===== src/rtl/gpio_bcd_display.sv =====
// 32-bit binary to eight active-low seven-segment digits through a one-bit-per-clock
// double-dabble engine. Define GPIO_BCD_LZB_EN to blank leading zeros.
module gpio_bcd_display #(
    parameter int NDIG = 8
) (
    input  logic        clk,
    input  logic        rst,
    input  logic [31:0] value,
    output logic [6:0]  hex0,
    output logic [6:0]  hex1,
    output logic [6:0]  hex2,
    output logic [6:0]  hex3,
    output logic [6:0]  hex4,
    output logic [6:0]  hex5,
    output logic [6:0]  hex6,
    output logic [6:0]  hex7,
    output logic        overflow,
    output logic        busy
);

    typedef enum logic {IDLE, SHIFT} state_t;

    state_t      state_q;
    logic [31:0] last_q;
    logic [31:0] bin_q;
    logic [39:0] scr_q;
    logic [4:0]  cnt_q;
    logic [39:0] disp_q;

    logic [38:0] adj;
    logic [39:0] scr_next;

    // A 32-bit input never pushes the top digit past 4, so its adjusted MSB is dropped.
    always_comb begin
        adj = '0;
        for (int unsigned i = 0; i < 9; i++) begin
            adj[4*i +: 4] = (scr_q[4*i +: 4] >= 4'd5) ? scr_q[4*i +: 4] + 4'd3 : scr_q[4*i +: 4];
        end
        adj[38:36] = (scr_q[39:36] >= 4'd5) ? 3'(scr_q[39:36] + 4'd3) : scr_q[38:36];
    end

    assign scr_next = {adj, bin_q[31]};

    always_ff @(posedge clk or negedge rst) begin
        if (!rst) begin
            state_q <= IDLE;
            last_q  <= '0;
            bin_q   <= '0;
            scr_q   <= '0;
            cnt_q   <= '0;
            disp_q  <= '0;
        end else begin
            case (state_q)
                IDLE: begin
                    if (value != last_q) begin
                        last_q  <= value;
                        bin_q   <= value;
                        scr_q   <= '0;
                        cnt_q   <= '0;
                        state_q <= SHIFT;
                    end
                end
                SHIFT: begin
                    scr_q <= scr_next;
                    bin_q <= {bin_q[30:0], 1'b0};
                    cnt_q <= cnt_q + 5'd1;
                    if (cnt_q == 5'd31) begin
                        disp_q  <= scr_next;
                        state_q <= IDLE;
                    end
                end
            endcase
        end
    end

    assign busy     = (state_q == SHIFT);
    assign overflow = (disp_q[39:32] != 8'd0);

    function automatic logic [6:0] seg7(input logic [3:0] d);
        case (d)
            4'd0:    seg7 = 7'h40;
            4'd1:    seg7 = 7'h79;
            4'd2:    seg7 = 7'h24;
            4'd3:    seg7 = 7'h30;
            4'd4:    seg7 = 7'h19;
            4'd5:    seg7 = 7'h12;
            4'd6:    seg7 = 7'h02;
            4'd7:    seg7 = 7'h78;
            4'd8:    seg7 = 7'h00;
            4'd9:    seg7 = 7'h10;
            default: seg7 = 7'h7F;
        endcase
    endfunction

    logic [NDIG-1:0] blank;

`ifdef GPIO_BCD_LZB_EN
    logic zero_run;

    // Walk down from the top digit; a digit blanks while everything above it is zero.
    always_comb begin
        blank    = '0;
        zero_run = !overflow;
        for (int unsigned i = 0; i < NDIG - 1; i++) begin
            zero_run               = zero_run && (disp_q[4*(NDIG-1-i) +: 4] == 4'd0);
            blank[NDIG-1-i]        = zero_run;
        end
    end
`else
    assign blank = '0;
`endif

    logic [6:0] seg [NDIG];

    always_comb begin
        for (int unsigned i = 0; i < NDIG; i++) begin
            seg[i] = blank[i] ? 7'h7F : seg7(disp_q[4*i +: 4]);
        end
    end

    assign hex0 = seg[0];
    assign hex1 = seg[1];
    assign hex2 = seg[2];
    assign hex3 = seg[3];
    assign hex4 = seg[4];
    assign hex5 = seg[5];
    assign hex6 = seg[6];
    assign hex7 = seg[7];

endmodule


===== config.mk =====
export PLATFORM = asap7
export DESIGN_NAME = gpio_bcd_display
export DESIGN_NICKNAME = d
export VERILOG_FILES = /design/src/rtl/gpio_bcd_display.sv
export SDC_FILE = /design/constraint.sdc
export NUM_CORES = 1
export LEC_CHECK = 0
export BUFFER_PORTS_ARGS = -buffer_cell BUFx3_ASAP7_75t_R
export CAP_MARGIN = 20
export CORE_MARGIN = 1.2
export CORE_UTILIZATION = 31
export CORNER = WC
export CTS_CLUSTER_SIZE = 40
export DETAILED_ROUTE_END_ITERATION = 8
export GPL_TIMING_DRIVEN = 0
export PLACE_DENSITY = 0.48
export SYNTH_ARGS = -nofsm -noshare
export SYNTH_HDL_FRONTEND = slang
export SYNTH_SLANG_ARGS = --single-unit

===== constraint.sdc =====
# times in ps, capacitances in fF
create_clock -name clk -period 1250 [get_ports clk]
set_input_delay 125 -clock clk [delete_from_list [all_inputs] [get_ports clk]]
set_output_delay 125 -clock clk [all_outputs]
set_load 1 [all_outputs]

Yosys cells after proc, flatten, opt, wreduce, memory -nomap -nowiden
Memory sizes are Yosys's and may differ from the RTL's.
Cells that the tools add are included.
W data, S select, Z words.
{"block": "classes", "add_sub_neg": 11, "order_cmp": 10, "n_eq_ne": 3, "mux": 19, "n_bitwise": 1, "reduce_logical": 3}
{"cell": "$pmux W40 S2", "count": 1}
{"cell": "$pmux W32 S2", "count": 1}
{"cell": "$ge A4 B3 Y1 const B", "count": 10}
{"cell": "$mux W40", "count": 1}
{"cell": "$add A4 B2 Y4 const B", "count": 9}
{"cell": "$mux W4", "count": 9}
{"cell": "$mux W32", "count": 1}
{"cell": "$ne A32 B32 Y1", "count": 1}
{"cell": "$pmux W5 S2", "count": 1}
{"cell": "$reduce_bool A8 Y1", "count": 1}
{"cell": "$add A5 B1 Y5 const B", "count": 1}
{"cell": "$eq A5 B5 Y1 const B", "count": 1}
{"cell": "$mux W5", "count": 1}
{"cell": "$reduce_and A2 Y1", "count": 2}
{"cell": "$add A3 B2 Y3 const B", "count": 1}
{"cell": "$mux W3", "count": 1}
{"cell": "$mux W1", "count": 2}
{"cell": "$ne A2 B2 Y1 const B", "count": 1}
{"cell": "$pmux W1 S2", "count": 1}
{"cell": "$not A1 Y1", "count": 1}
{"block": "word_totals", "ff_bits": 150, "mem_bits_ro": 896, "input_bits": 34, "output_inout_bits": 58, "elab_cells": 61, "mem_count": 8}
{"memory": "(name not given)", "depth": 16, "word_bits": 7, "rd": 1, "rd_clocked_by_memory_dff": 0, "write_ports": 0, "line": "80", "text": "case (d)"}
{"memory": "(name not given)", "depth": 16, "word_bits": 7, "rd": 1, "rd_clocked_by_memory_dff": 0, "write_ports": 0, "line": "80"}
{"memory": "(name not given)", "depth": 16, "word_bits": 7, "rd": 1, "rd_clocked_by_memory_dff": 0, "write_ports": 0, "line": "80"}
{"memory": "(name not given)", "depth": 16, "word_bits": 7, "rd": 1, "rd_clocked_by_memory_dff": 0, "write_ports": 0, "line": "80"}
{"memory": "(name not given)", "depth": 16, "word_bits": 7, "rd": 1, "rd_clocked_by_memory_dff": 0, "write_ports": 0, "line": "80"}
{"memory": "(name not given)", "depth": 16, "word_bits": 7, "rd": 1, "rd_clocked_by_memory_dff": 0, "write_ports": 0, "line": "80"}
{"memory": "2 more memories"}

Depth between registers and ports, before layout
Gate-level depths: netlist (run 1).
{"block": "logic_depth", "ltp_word": 3, "depth_mapped": 8, "depth_no_buf": 5}

Worst setup path before layout (run 1)
Ideal clock, no wire load.
{"block": "synth_path", "kind": "input-to-reg", "start": "input value[30]", "end": "register scr_q[11]", "setup_time_ps": 41.0, "t_arrival_ps": 423.7, "t_required_ps": 1209.0, "setup_slack_ps": 785.2, "path_stages": 8, "cell_sequence": "XOR2x2 -> AND4x1 -> NAND2x1 -> OR5x1 -> BUFx3 -> BUFx12f -> BUFx12f -> OAI22x1"}
{"block": "synth_via", "elab_chain_len": 2}
{"element": "from (decl)", "line": "8", "text": "input logic [31:0] value,"}
{"element": "$ne A32 B32 Y1", "line": "55", "text": "if (value != last_q) begin"}
{"element": "$ne A2 B2 Y1 (no line)"}
{"element": "to (signal assigned)", "line": "64", "text": "scr_q <= scr_next;"}
{"element": "to (decl)", "line": "26", "text": "logic [39:0] scr_q;"}
No other way between the ends.
A chain may end at the register's enable or synchronous reset.

Final worst setup path (run 1)
{"block": "layout_path", "start": "register disp_q[1]", "end": "output hex0[3]"}
{"block": "layout_via", "elab_chain_len": 1}
{"element": "from (decl)", "line": "28", "text": "logic [39:0] disp_q;"}
{"element": "from (signal assigned)", "line": "68", "text": "disp_q <= scr_next;"}
{"element": "$mem_v2 Z16 W7"}
{"element": "to (decl)", "line": "9", "text": "output logic [6:0] hex0,"}
No other way between the ends.

==> run metrics, run 1 <==
FFs w/ async S/R, synth 1.00; CP Launch Type flip-flop; Die X approximately 24 um; WL final about 3.1 mm; post-CTS setup buffers 0; Critical Path AT 458 ps; post_cts resized 0; Synth cell types 31; Sw Ratio 0.362; share of cells above drive strength 1 0.351; pin count of the biggest net entering global routing 67; Root Buffer BUFx8; Routed Antenna Nets 0; Fin Setup TNS 0 ps; fin area 169 um2; Internal about 0.00034 W; Vias around 9,900; crit end category output port; vias in the first global route between 8,000 and 9,000; initial drt markers ~190; CTS H-tree lvls 4; Seq/Total Area, Yosys 0.402; HPWL after DPL approximately 2.3 mm; crit-path max FO 7; register bit count reported by yosys 150; area of the multi-input gates about 74 um2; Clock transition at path regs 20 ps; mean area per synthesized cell 0.147 um2; crit-path max cell delay approximately 110 ps; CTS Sinks 150; Combinational Power Share 0.473; slowest CP cell DFFASRHQNx1; final routed DRC violation total 0; CTS tree built; Hold Crit Class in -> async; final worst slack about 670 ps; Skew-Pair Late Insertion Delay roughly 120 ps; Tmin final 583 ps; cts hold-fix bufs 0; Syn. warnings 1; Core Util, Final 0.378; Total GRT Usage 0.0679; delay-heaviest family, CP flip-flops; Starting Density 0.316; worst slew pin tran between 100 and 150 ps; PortBufs 91; synth-to-layout area growth 19.7%; RSZ-0062 raised after global routing false; Main synth FF type DFFASRHQNx1; drt wl/cell between 2 and 2.5 um; Final Setup Violations 0; Die Span Y roughly 24 um; gp weighted congestion approximately 0.55; status completed; Worst Path Required between 1000 and 1500 ps; CP Class reg -> out; Power Density between 3000 and 4000 nW/um2; Crit path top cell by count INVx1; crit path cell chain INVx1 > OR3x1 > OA21x2 > OA222x2 > INVx1 > BUFx3; Setup WS pre-CTS a little over 700 ps; Layout fillers approximately 2,200; ant diodes 0; final hold vios 0; Core Region between 400 and 500 um2; Nets ~1,300; Leak approximately 1900 nW; Max-Slew Margin vs Limit 0.539; Via density between 7 and 8; Clock Tree Buf Depth 2; Max-Cap Viols 0; FF+latch area ~57 um2; clk_skew between 9 and 10 ps; Reg power frac 0.267; IR drop worst, VDD approximately 0.0015 V; period utilisation layout 0.467; grt ovf 0; first-pass GRT wire length slightly below 5 mm; die area roughly 560 um2; fmax about 1700 MHz; DR pass1 iterations 4; TritonCTS Buffers 17; IO Count 92; Syn Inst Count between 900 and 1,000; buffers and inverters on the worst path 3; Slew Limit Fails 0; Mapped Area roughly 140 um2; row count 78; Placed Area ~160 um2; clock share of power 0.260; NetSw ~0.00019 W; hold slack roughly 14 ps
metrics by stage:
step | total power (W) | cells
detailed placement | 0.000398 | 1362
floorplan | 0.000322 | 1113
global route | 0.000555 | 1394
CTS | 0.000537 | 1394
finish | 0.000531 | 1394
global placement | 0.000397 | 1360
cells in the mapped netlist, types with 4 or more instances:
cell         number  area share
AND4x1           47       0.034
NAND2x1          75       0.046
AO221x1           8      0.0082
OAI21x1          12      0.0099
XOR2x1            4      0.0049
AOI22x1           7      0.0072
OAI22x1          49       0.051
AOI21x1          57       0.047
AO211x2          32       0.053
NOR2x1           42       0.026
AND3x1           17       0.011
BUFx2            48       0.025
OA21x2          132       0.095
BUFx3            10      0.0062
OA22x2            9      0.0093
INVx1            98       0.030
DFFASRHQNx1     150        0.40
BUFx6f            5      0.0052
OR3x1            21       0.013
BUFx12f           6       0.011
AND2x2           25       0.015
AO21x1           63       0.039
XOR2x2           28       0.032
XNOR2x2          12       0.014
metal layers:
metal | wire, um | GRT usage | vias up
M3 | 1600 | 0.139 | 396
M5 | 79 | 0.0159 | 0
M4 | 180 | 0.0168 | 67
M1 | - | - | 3728
M2 | 1290 | 0.159 | 5716
M6 | 0 | 0 | 0
M7 | 0 | 0 | -
state kept, by name, summed over array words and instances, names as in the netlist:
signal	cells
disp_q	40
busy	1
last_q	32
cnt_q	5
scr_q	40
bin_q	32
cell usage in the layout (no fill, tap or decap), types with 2 or more instances in the layout:
cell,count
NOR2x1,42
AND4x1,47
INVx1,98
BUFx8,3
BUFx3,100
BUFx16f,16
DFFASRHQNx1,150
AO221x1,8
AND3x1,17
BUFx6f,5
INVx5,3
BUFx2,48
TIEHIx1,150
OA22x2,9
AOI21x1,57
OA21x2,132
INVx6,3
AOI22x1,7
CKINVDCx5p33,3
XOR2x1,4
NAND2x1,75
AO211x2,32
XNOR2x2,12
OR3x1,21
BUFx24,2
OAI22x1,49
XOR2x2,28
OAI21x1,12
AND2x2,25
AO21x1,63
BUFx12f,6
INVx3,2
power by group through the flow:
stage	logic [W]	clock network (W)	registers [W]
detailed placement	0.000254	0	0.000144
floorplan	0.000182	0	0.000140
CTS	0.000255	0.000140	0.000142
global route	0.000266	0.000144	0.000144
global placement	0.000252	0	0.000144
finish	0.000251	0.000138	0.000142
final cells by class:
class,instances,share of cell area
clock inverters,13,0.0130
multi-input cells,646,0.434
plain buffers,69,0.0394
tie cells,150,0.0388
well taps,156,0.0269
clock buffers,19,0.0336
flip-flops and latches,150,0.336
repair buffers,93,0.0527
inverters,98,0.0253
cells by family after synthesis:
| group | after synthesis | share of synthesized area |
|---|---|---|
| xor+xnor | 44 | 0.0503 |
| compound gates | 372 | 0.322 |
| buf+inv | 167 | 0.0775 |
| flops | 150 | 0.402 |
| other cells | 1 | 0.000309 |
| simple gates | 230 | 0.148 |
final timing paths:
kind,startpoint,endpoint,slack [ps],depth (start not counted)
setup reg to reg,last_q[9],cnt_q[2],761,7
hold / removal,rst,last_q[4],14,1
min in group clk,value[0],bin_q[0],45,2
max in group asynchronous,rst,disp_q[39],1103,2
hold reg to reg,disp_q[32],disp_q[32],82,1
setup / recovery,disp_q[1],hex0[3],667,6
(Power assumes the default switching activity.)
==> run 2: changes to the inputs <==
==> constraint.sdc (replaced) <==
# times in ps, capacitances in fF
create_clock -name clk -period 540 [get_ports clk]
set_input_delay 54 -clock clk [delete_from_list [all_inputs] [get_ports clk]]
set_output_delay 54 -clock clk [all_outputs]
set_load 1 [all_outputs]
==> run 2 against run 1 <==
Net effect: critical path depth is the same; die area unchanged; cell area is 1.6% higher; clock skew decreased by 0.098 ps; cell count grew 2.6%; global-route usage hardly changed; via count rose by 1.5%; combinational power increased by 130%; clock power rose by 130%; critical path type unchanged; critical endpoint unchanged; largest cell class unchanged; largest power group unchanged; highest routed layer unchanged.
==> run metrics, run 2 (synthesis results as in run 1) <==
status completed; Root Buffer BUFx8; period utilisation layout 0.948; crit-path max FO 7 (unchanged); crit end category output port; Clock transition at path regs 20 ps (about the same); initial drt markers 216 (+15%); Placed Area 161 um2 (unchanged); final hold vios 0 (unchanged); row count 78 (unchanged); Routed Antenna Nets 0 (unchanged); RSZ-0062 raised after global routing false; NetSw 0.000447 W (+130%); Max-Cap Viols 0 (unchanged); WL final 3.17 mm (+0.64%); FF+latch area 56.9 um2 (unchanged); drt wl/cell 2.21 um (-1.9%); Layout fillers 2,199 (-0.18%); Largest regs disp_q x40, scr_q x40; DR pass1 iterations 4 (unchanged); final routed DRC violation total 0 (unchanged); Final Setup Violations 0 (unchanged); Sw Ratio 0.363 (+0.000767); Core Region 448 um2 (unchanged); Critical Path AT 458 ps (about the same); Starting Density 0.316 (unchanged); IO Count 92 (unchanged); Power Total 0.00123 W (+130%); CTS Sinks 150 (unchanged); Clock Tree Buf Depth 2 (unchanged); worst slew pin tran 213 ps (+65.7 ps); share of cells above drive strength 1 0.369 (+0.0184); Leak 1890 nW (+1.8%); Max-Slew Margin vs Limit 0.334 (-0.205); Nets 1,295 (+2.9%); Worst Path Required 486 ps (-639 ps); clock share of power 0.260 (about the same); Die X 23.8 um (unchanged); Tmin final around 510 ps; most frequent cells in the layout DFFASRHQNx1 (150), TIEHIx1 (150), OA21x2 (132); grt ovf 0 (unchanged); Fin Setup TNS 0 ps (unchanged); pin count of the biggest net entering global routing 67 (unchanged); clk_skew 9.41 ps (-0.0979 ps); Total GRT Usage 0.0683 (+0.000423); Combinational Power Share 0.474 (about the same); CP Class reg -> out; CP Launch Type flip-flop; area of the multi-input gates 73.5 um2 (unchanged); TritonCTS Buffers 17 (unchanged); fin area 172 um2 (+1.6%); Hold Crit Class in -> async; die area 564 um2 (unchanged); Core Util, Final 0.384 (+0.00586); Skew-Pair Late Insertion Delay 115 ps (about the same); Reg power frac 0.267 (about the same); IR drop worst, VDD 0.00355 V (+130%); Power Density 7160 nW/um2 (+130%); Vias 10,100 (+1.5%); CTS H-tree lvls 4 (unchanged); synth-to-layout area growth 21.6%; first-pass GRT wire length 4.94 mm (+0.98%); CTS tree built; ant diodes 0 (unchanged); Internal 0.000782 W (+130%); PortBufs 91 (unchanged); HPWL after DPL 2.26 mm (unchanged); gp weighted congestion 0.553 (unchanged); Die Span Y 23.8 um (unchanged); Slew Limit Fails 0 (unchanged); vias in the first global route 9,190 (+2.3%); fmax around 2000 MHz; Via density 7.03 (-1.1%)
-- run 2: changes by cell type in the layout (fill, tap and decap cells not counted) --
| cell | change |
|---|---|
| BUFx2 | +36 |
-- run 2: per-layer routing --
metal	vias to the layer above	global-route usage	routed length [um]
M6	0	0	0
M7	-	0	0
M4	63	0.0164	164
M1	3800	-	-
M3	373	0.142	1620
M2	5817	0.160	1320
M5	0	0.0146	68
-- run 2: through the flow --
stage                     instances  hold WS (ps)  setup slack (ps)
final                          1430          16.5              27.9
after global routing           1430          13.2              4.15
after CTS                      1430          10.5              18.7
after detailed placement       1362          68.4              59.2
after global placement         1360          82.1              61.4
after floorplan                1113          25.8              98.2
-- run 2: critical path: stages (launching register included) --
cell         delay, ps
DFFASRHQNx1        115
INVx1               54
OR3x1               58
OA21x2              29
OA222x2             48
INVx1               14
BUFx3               25
-- run 2: power by group through the flow --
stage                     clock [W]  sequential, W  combinational [W]
final                      0.000320       0.000328           0.000583
after global routing       0.000334       0.000334           0.000618
after CTS                  0.000324       0.000329           0.000591
after detailed placement          0       0.000333           0.000586
after global placement            0       0.000333           0.000583
after floorplan                   0       0.000324           0.000419
-- run 2: area by class of cell --
class,instances,area share
multi-input cells,646,0.428
plain buffers,69,0.0388
tie cells,150,0.0382
repair buffers,129,0.0672
clock buffers,19,0.0331
flip-flops and latches,150,0.331
well taps,156,0.0265
clock inverters,13,0.0128
inverters,98,0.0249
-- run 2: path summary, 6_finish.rpt --
path / startpoint / end / slack [ps] / cells past startpoint
setup / recovery: disp_q[1] / hex0[3] / 28 / 6
hold / removal: rst / last_q[3] / 17 / 4
setup reg to reg: last_q[9] / cnt_q[2] / 53 / 7
hold reg to reg: disp_q[32] / disp_q[32] / 82 / 1
max in group asynchronous: rst / bin_q[20] / 415 / 4
min in group clk: value[10] / last_q[10] / 20 / 4
-- run 2: timing repair --
action / in CTS / in global routing
setup buffers: 0 / 0
endpoints found under the hold margin: 91 / 0
hold buffers: 36 / 0
gates resized for setup: 0 / 0
==> run 3: changes to the inputs <==
==> constraint.sdc (replaced) <==
# times in ps, capacitances in fF
create_clock -name clk -period 540 [get_ports clk]
set_input_delay 54 -clock clk [delete_from_list [all_inputs] [get_ports clk]]
set_output_delay 54 -clock clk [all_outputs]
set_load 10 [all_outputs]
==> run 3 against run 2 <==
Net effect: global-route usage unchanged; cell count barely moved; sequential share of layout area hardly changed; total power rose by 24%; worst setup slack worse by 6.3 ps; critical path depth increased by 1; combinational power rose by 50%; core utilization is essentially flat; cell area about the same; register-to-register slack about the same; sequential power about the same; first-iteration DRC count fell by 3.7%; largest cell class unchanged; highest routed layer unchanged.
==> run metrics, run 3 (synthesis results as in run 1) <==
status completed; Internal 0.000789 W (+0.88%); M3 Use GR 0.142 (unchanged); Final Setup Violations 0 (unchanged); RSZ-0062 raised after global routing false; Tmin final 518 ps (+6.28 ps); clk_skew 9.60 ps (+0.185 ps); hold slack 15.8 ps (-0.706 ps); CP Class reg -> out; initial drt markers 208 (-3.7%); Starting Density 0.316 (unchanged); IO Count 92 (unchanged); CTS H-tree lvls 4 (unchanged); WL final 3.16 mm (about the same); Die Span Y 23.8 um (unchanged); Max-Cap Viols 0 (unchanged); CP Launch Type flip-flop; period utilisation layout 0.960 (+0.0116); Total GRT Usage 0.0683 (unchanged); placed insts 1,362 (unchanged); synth-to-layout area growth 21.6% (about the same); Critical Path AT 464 ps (+6 ps); Die X 23.8 um (unchanged); Skew-Pair Late Insertion Delay 115 ps (about the same); Root Buffer BUFx8; Post-Layout Cell Count 1,431 (+0.070%); Largest regs disp_q x40, scr_q x40; Layout fillers 2,198 (-0.045%); Slew Limit Fails 0 (unchanged); first-pass GRT wire length 4.94 mm (unchanged); most frequent cells in the layout DFFASRHQNx1 (150), TIEHIx1 (150), OA21x2 (132); row count 78 (unchanged); fmax 1930 MHz (-1.2%); Clock Tree Buf Depth 2 (unchanged); Via density 6.97 (-0.88%); Combinational Power Share 0.575 (+0.101); Routed Antenna Nets 0 (unchanged); DR pass1 iterations 3 (-1); crit-path max FO 9 (+2); worst slew pin tran 211 ps (-1.74 ps); vias in the first global route 9,190 (unchanged); Placed Area 161 um2 (unchanged); HPWL after DPL 2.26 mm (unchanged); Clock transition at path regs 20 ps (about the same); Power Density 8850 nW/um2 (+24%); NetSw 0.000732 W (+64%); ant diodes 0 (unchanged); pin count of the biggest net entering global routing 67 (unchanged); IR drop worst, VDD 0.00876 V (+150%); TritonCTS Buffers 17 (unchanged); M4 Use GR 0.0164 (unchanged); Core Region 448 um2 (unchanged); share of cells above drive strength 1 0.371 (+0.00206); Sw Ratio 0.481 (+0.117); grt ovf 0 (unchanged); Worst Path Required 486 ps (about the same); final hold vios 0 (unchanged); Leak 1890 nW (about the same); clock share of power 0.210 (-0.050); Vias 9,972 (-0.81%); Fin Setup TNS 0 ps (unchanged); gp weighted congestion 0.553 (unchanged); CTS Sinks 150 (unchanged); Max-Slew Margin vs Limit 0.339 (+0.00543); Reg power frac 0.215 (-0.052); crit end category output port; Top Usage Layer GRT M2; die area 564 um2 (unchanged); PortBufs 91 (unchanged); M2 usage in global routing 0.160 (unchanged); Hold Crit Class in -> async; Core Util, Final 0.384 (about the same); drt wl/cell 2.21 um (-0.16%); Nets 1,296 (+0.077%); CTS tree built; final routed DRC violation total 0 (unchanged); fin area 172 um2 (about the same)
## run 3: changes by cell type in the layout (fill, tap and decap cells not counted)
cell / delta
INVx2: +2
BUFx2: +1
INVx1: -2
## run 3: routing by layer
metal	wire, um	share of wire	vias up
M1	-	-	3802
M2	1310	0.41	5753
M3	1610	0.51	356
M4	170	0.054	61
M5	68	0.021	0
M6	0	0	0
M7	0	0	-
## run 3: timing repair
action	in CTS	in global routing
endpoints found under the hold margin	91	0
gates resized for setup	2	0
hold buffers	36	0
gates cloned	0	0
pin swaps	0	0
setup endpoints to repair	1	1
setup buffers	0	1
## run 3: worst max-delay path, cell delays in order (launching register included)
cell	delay [ps]
DFFASRHQNx1	79
BUFx2	51
INVx2	29
OR3x1	52
OA21x2	29
OA222x2	47
INVx1	14
BUFx3	45
## run 3: per-stage QoR
step,worst slack (ps),power (W)
after floorplan,98.2,0.00103
after global placement,61.4,0.00121
after detailed placement,59.2,0.00121
after CTS,11.7,0.00154
after global routing,1.40,0.00158
final,21.6,0.00152
## run 3: final timing paths
check	startpoint	to	slack (ps)	cells after the start
setup / recovery	disp_q[2]	hex0[3]	22	7
hold / removal	rst	last_q[3]	16	4
setup reg to reg	last_q[9]	cnt_q[2]	53	7
hold reg to reg	disp_q[32]	disp_q[32]	82	1
max in group asynchronous	rst	bin_q[20]	416	4
min in group clk	value[10]	last_q[10]	19	4
## run 3: cell type report
cell class	instances	area, um2	share of cell area
flip-flops and latches	150	56.9	0.331
clock inverters	13	2.20	0.0128
clock buffers	19	5.69	0.0331
plain buffers	69	6.68	0.0388
well taps	156	4.55	0.0264
tie cells	150	6.56	0.0381
multi-input cells	646	73.5	0.428
repair buffers	130	11.6	0.0676
inverters	98	4.32	0.0251
## run 3: power by group through the flow
stage	combinational (W)	sequential (W)	clock [W]
after floorplan	0.000706	0.000324	0
after global placement	0.000873	0.000333	0
after detailed placement	0.000877	0.000333	0
after CTS	0.000882	0.000329	0.000324
after global routing	0.000911	0.000333	0.000334
final	0.000876	0.000327	0.000320
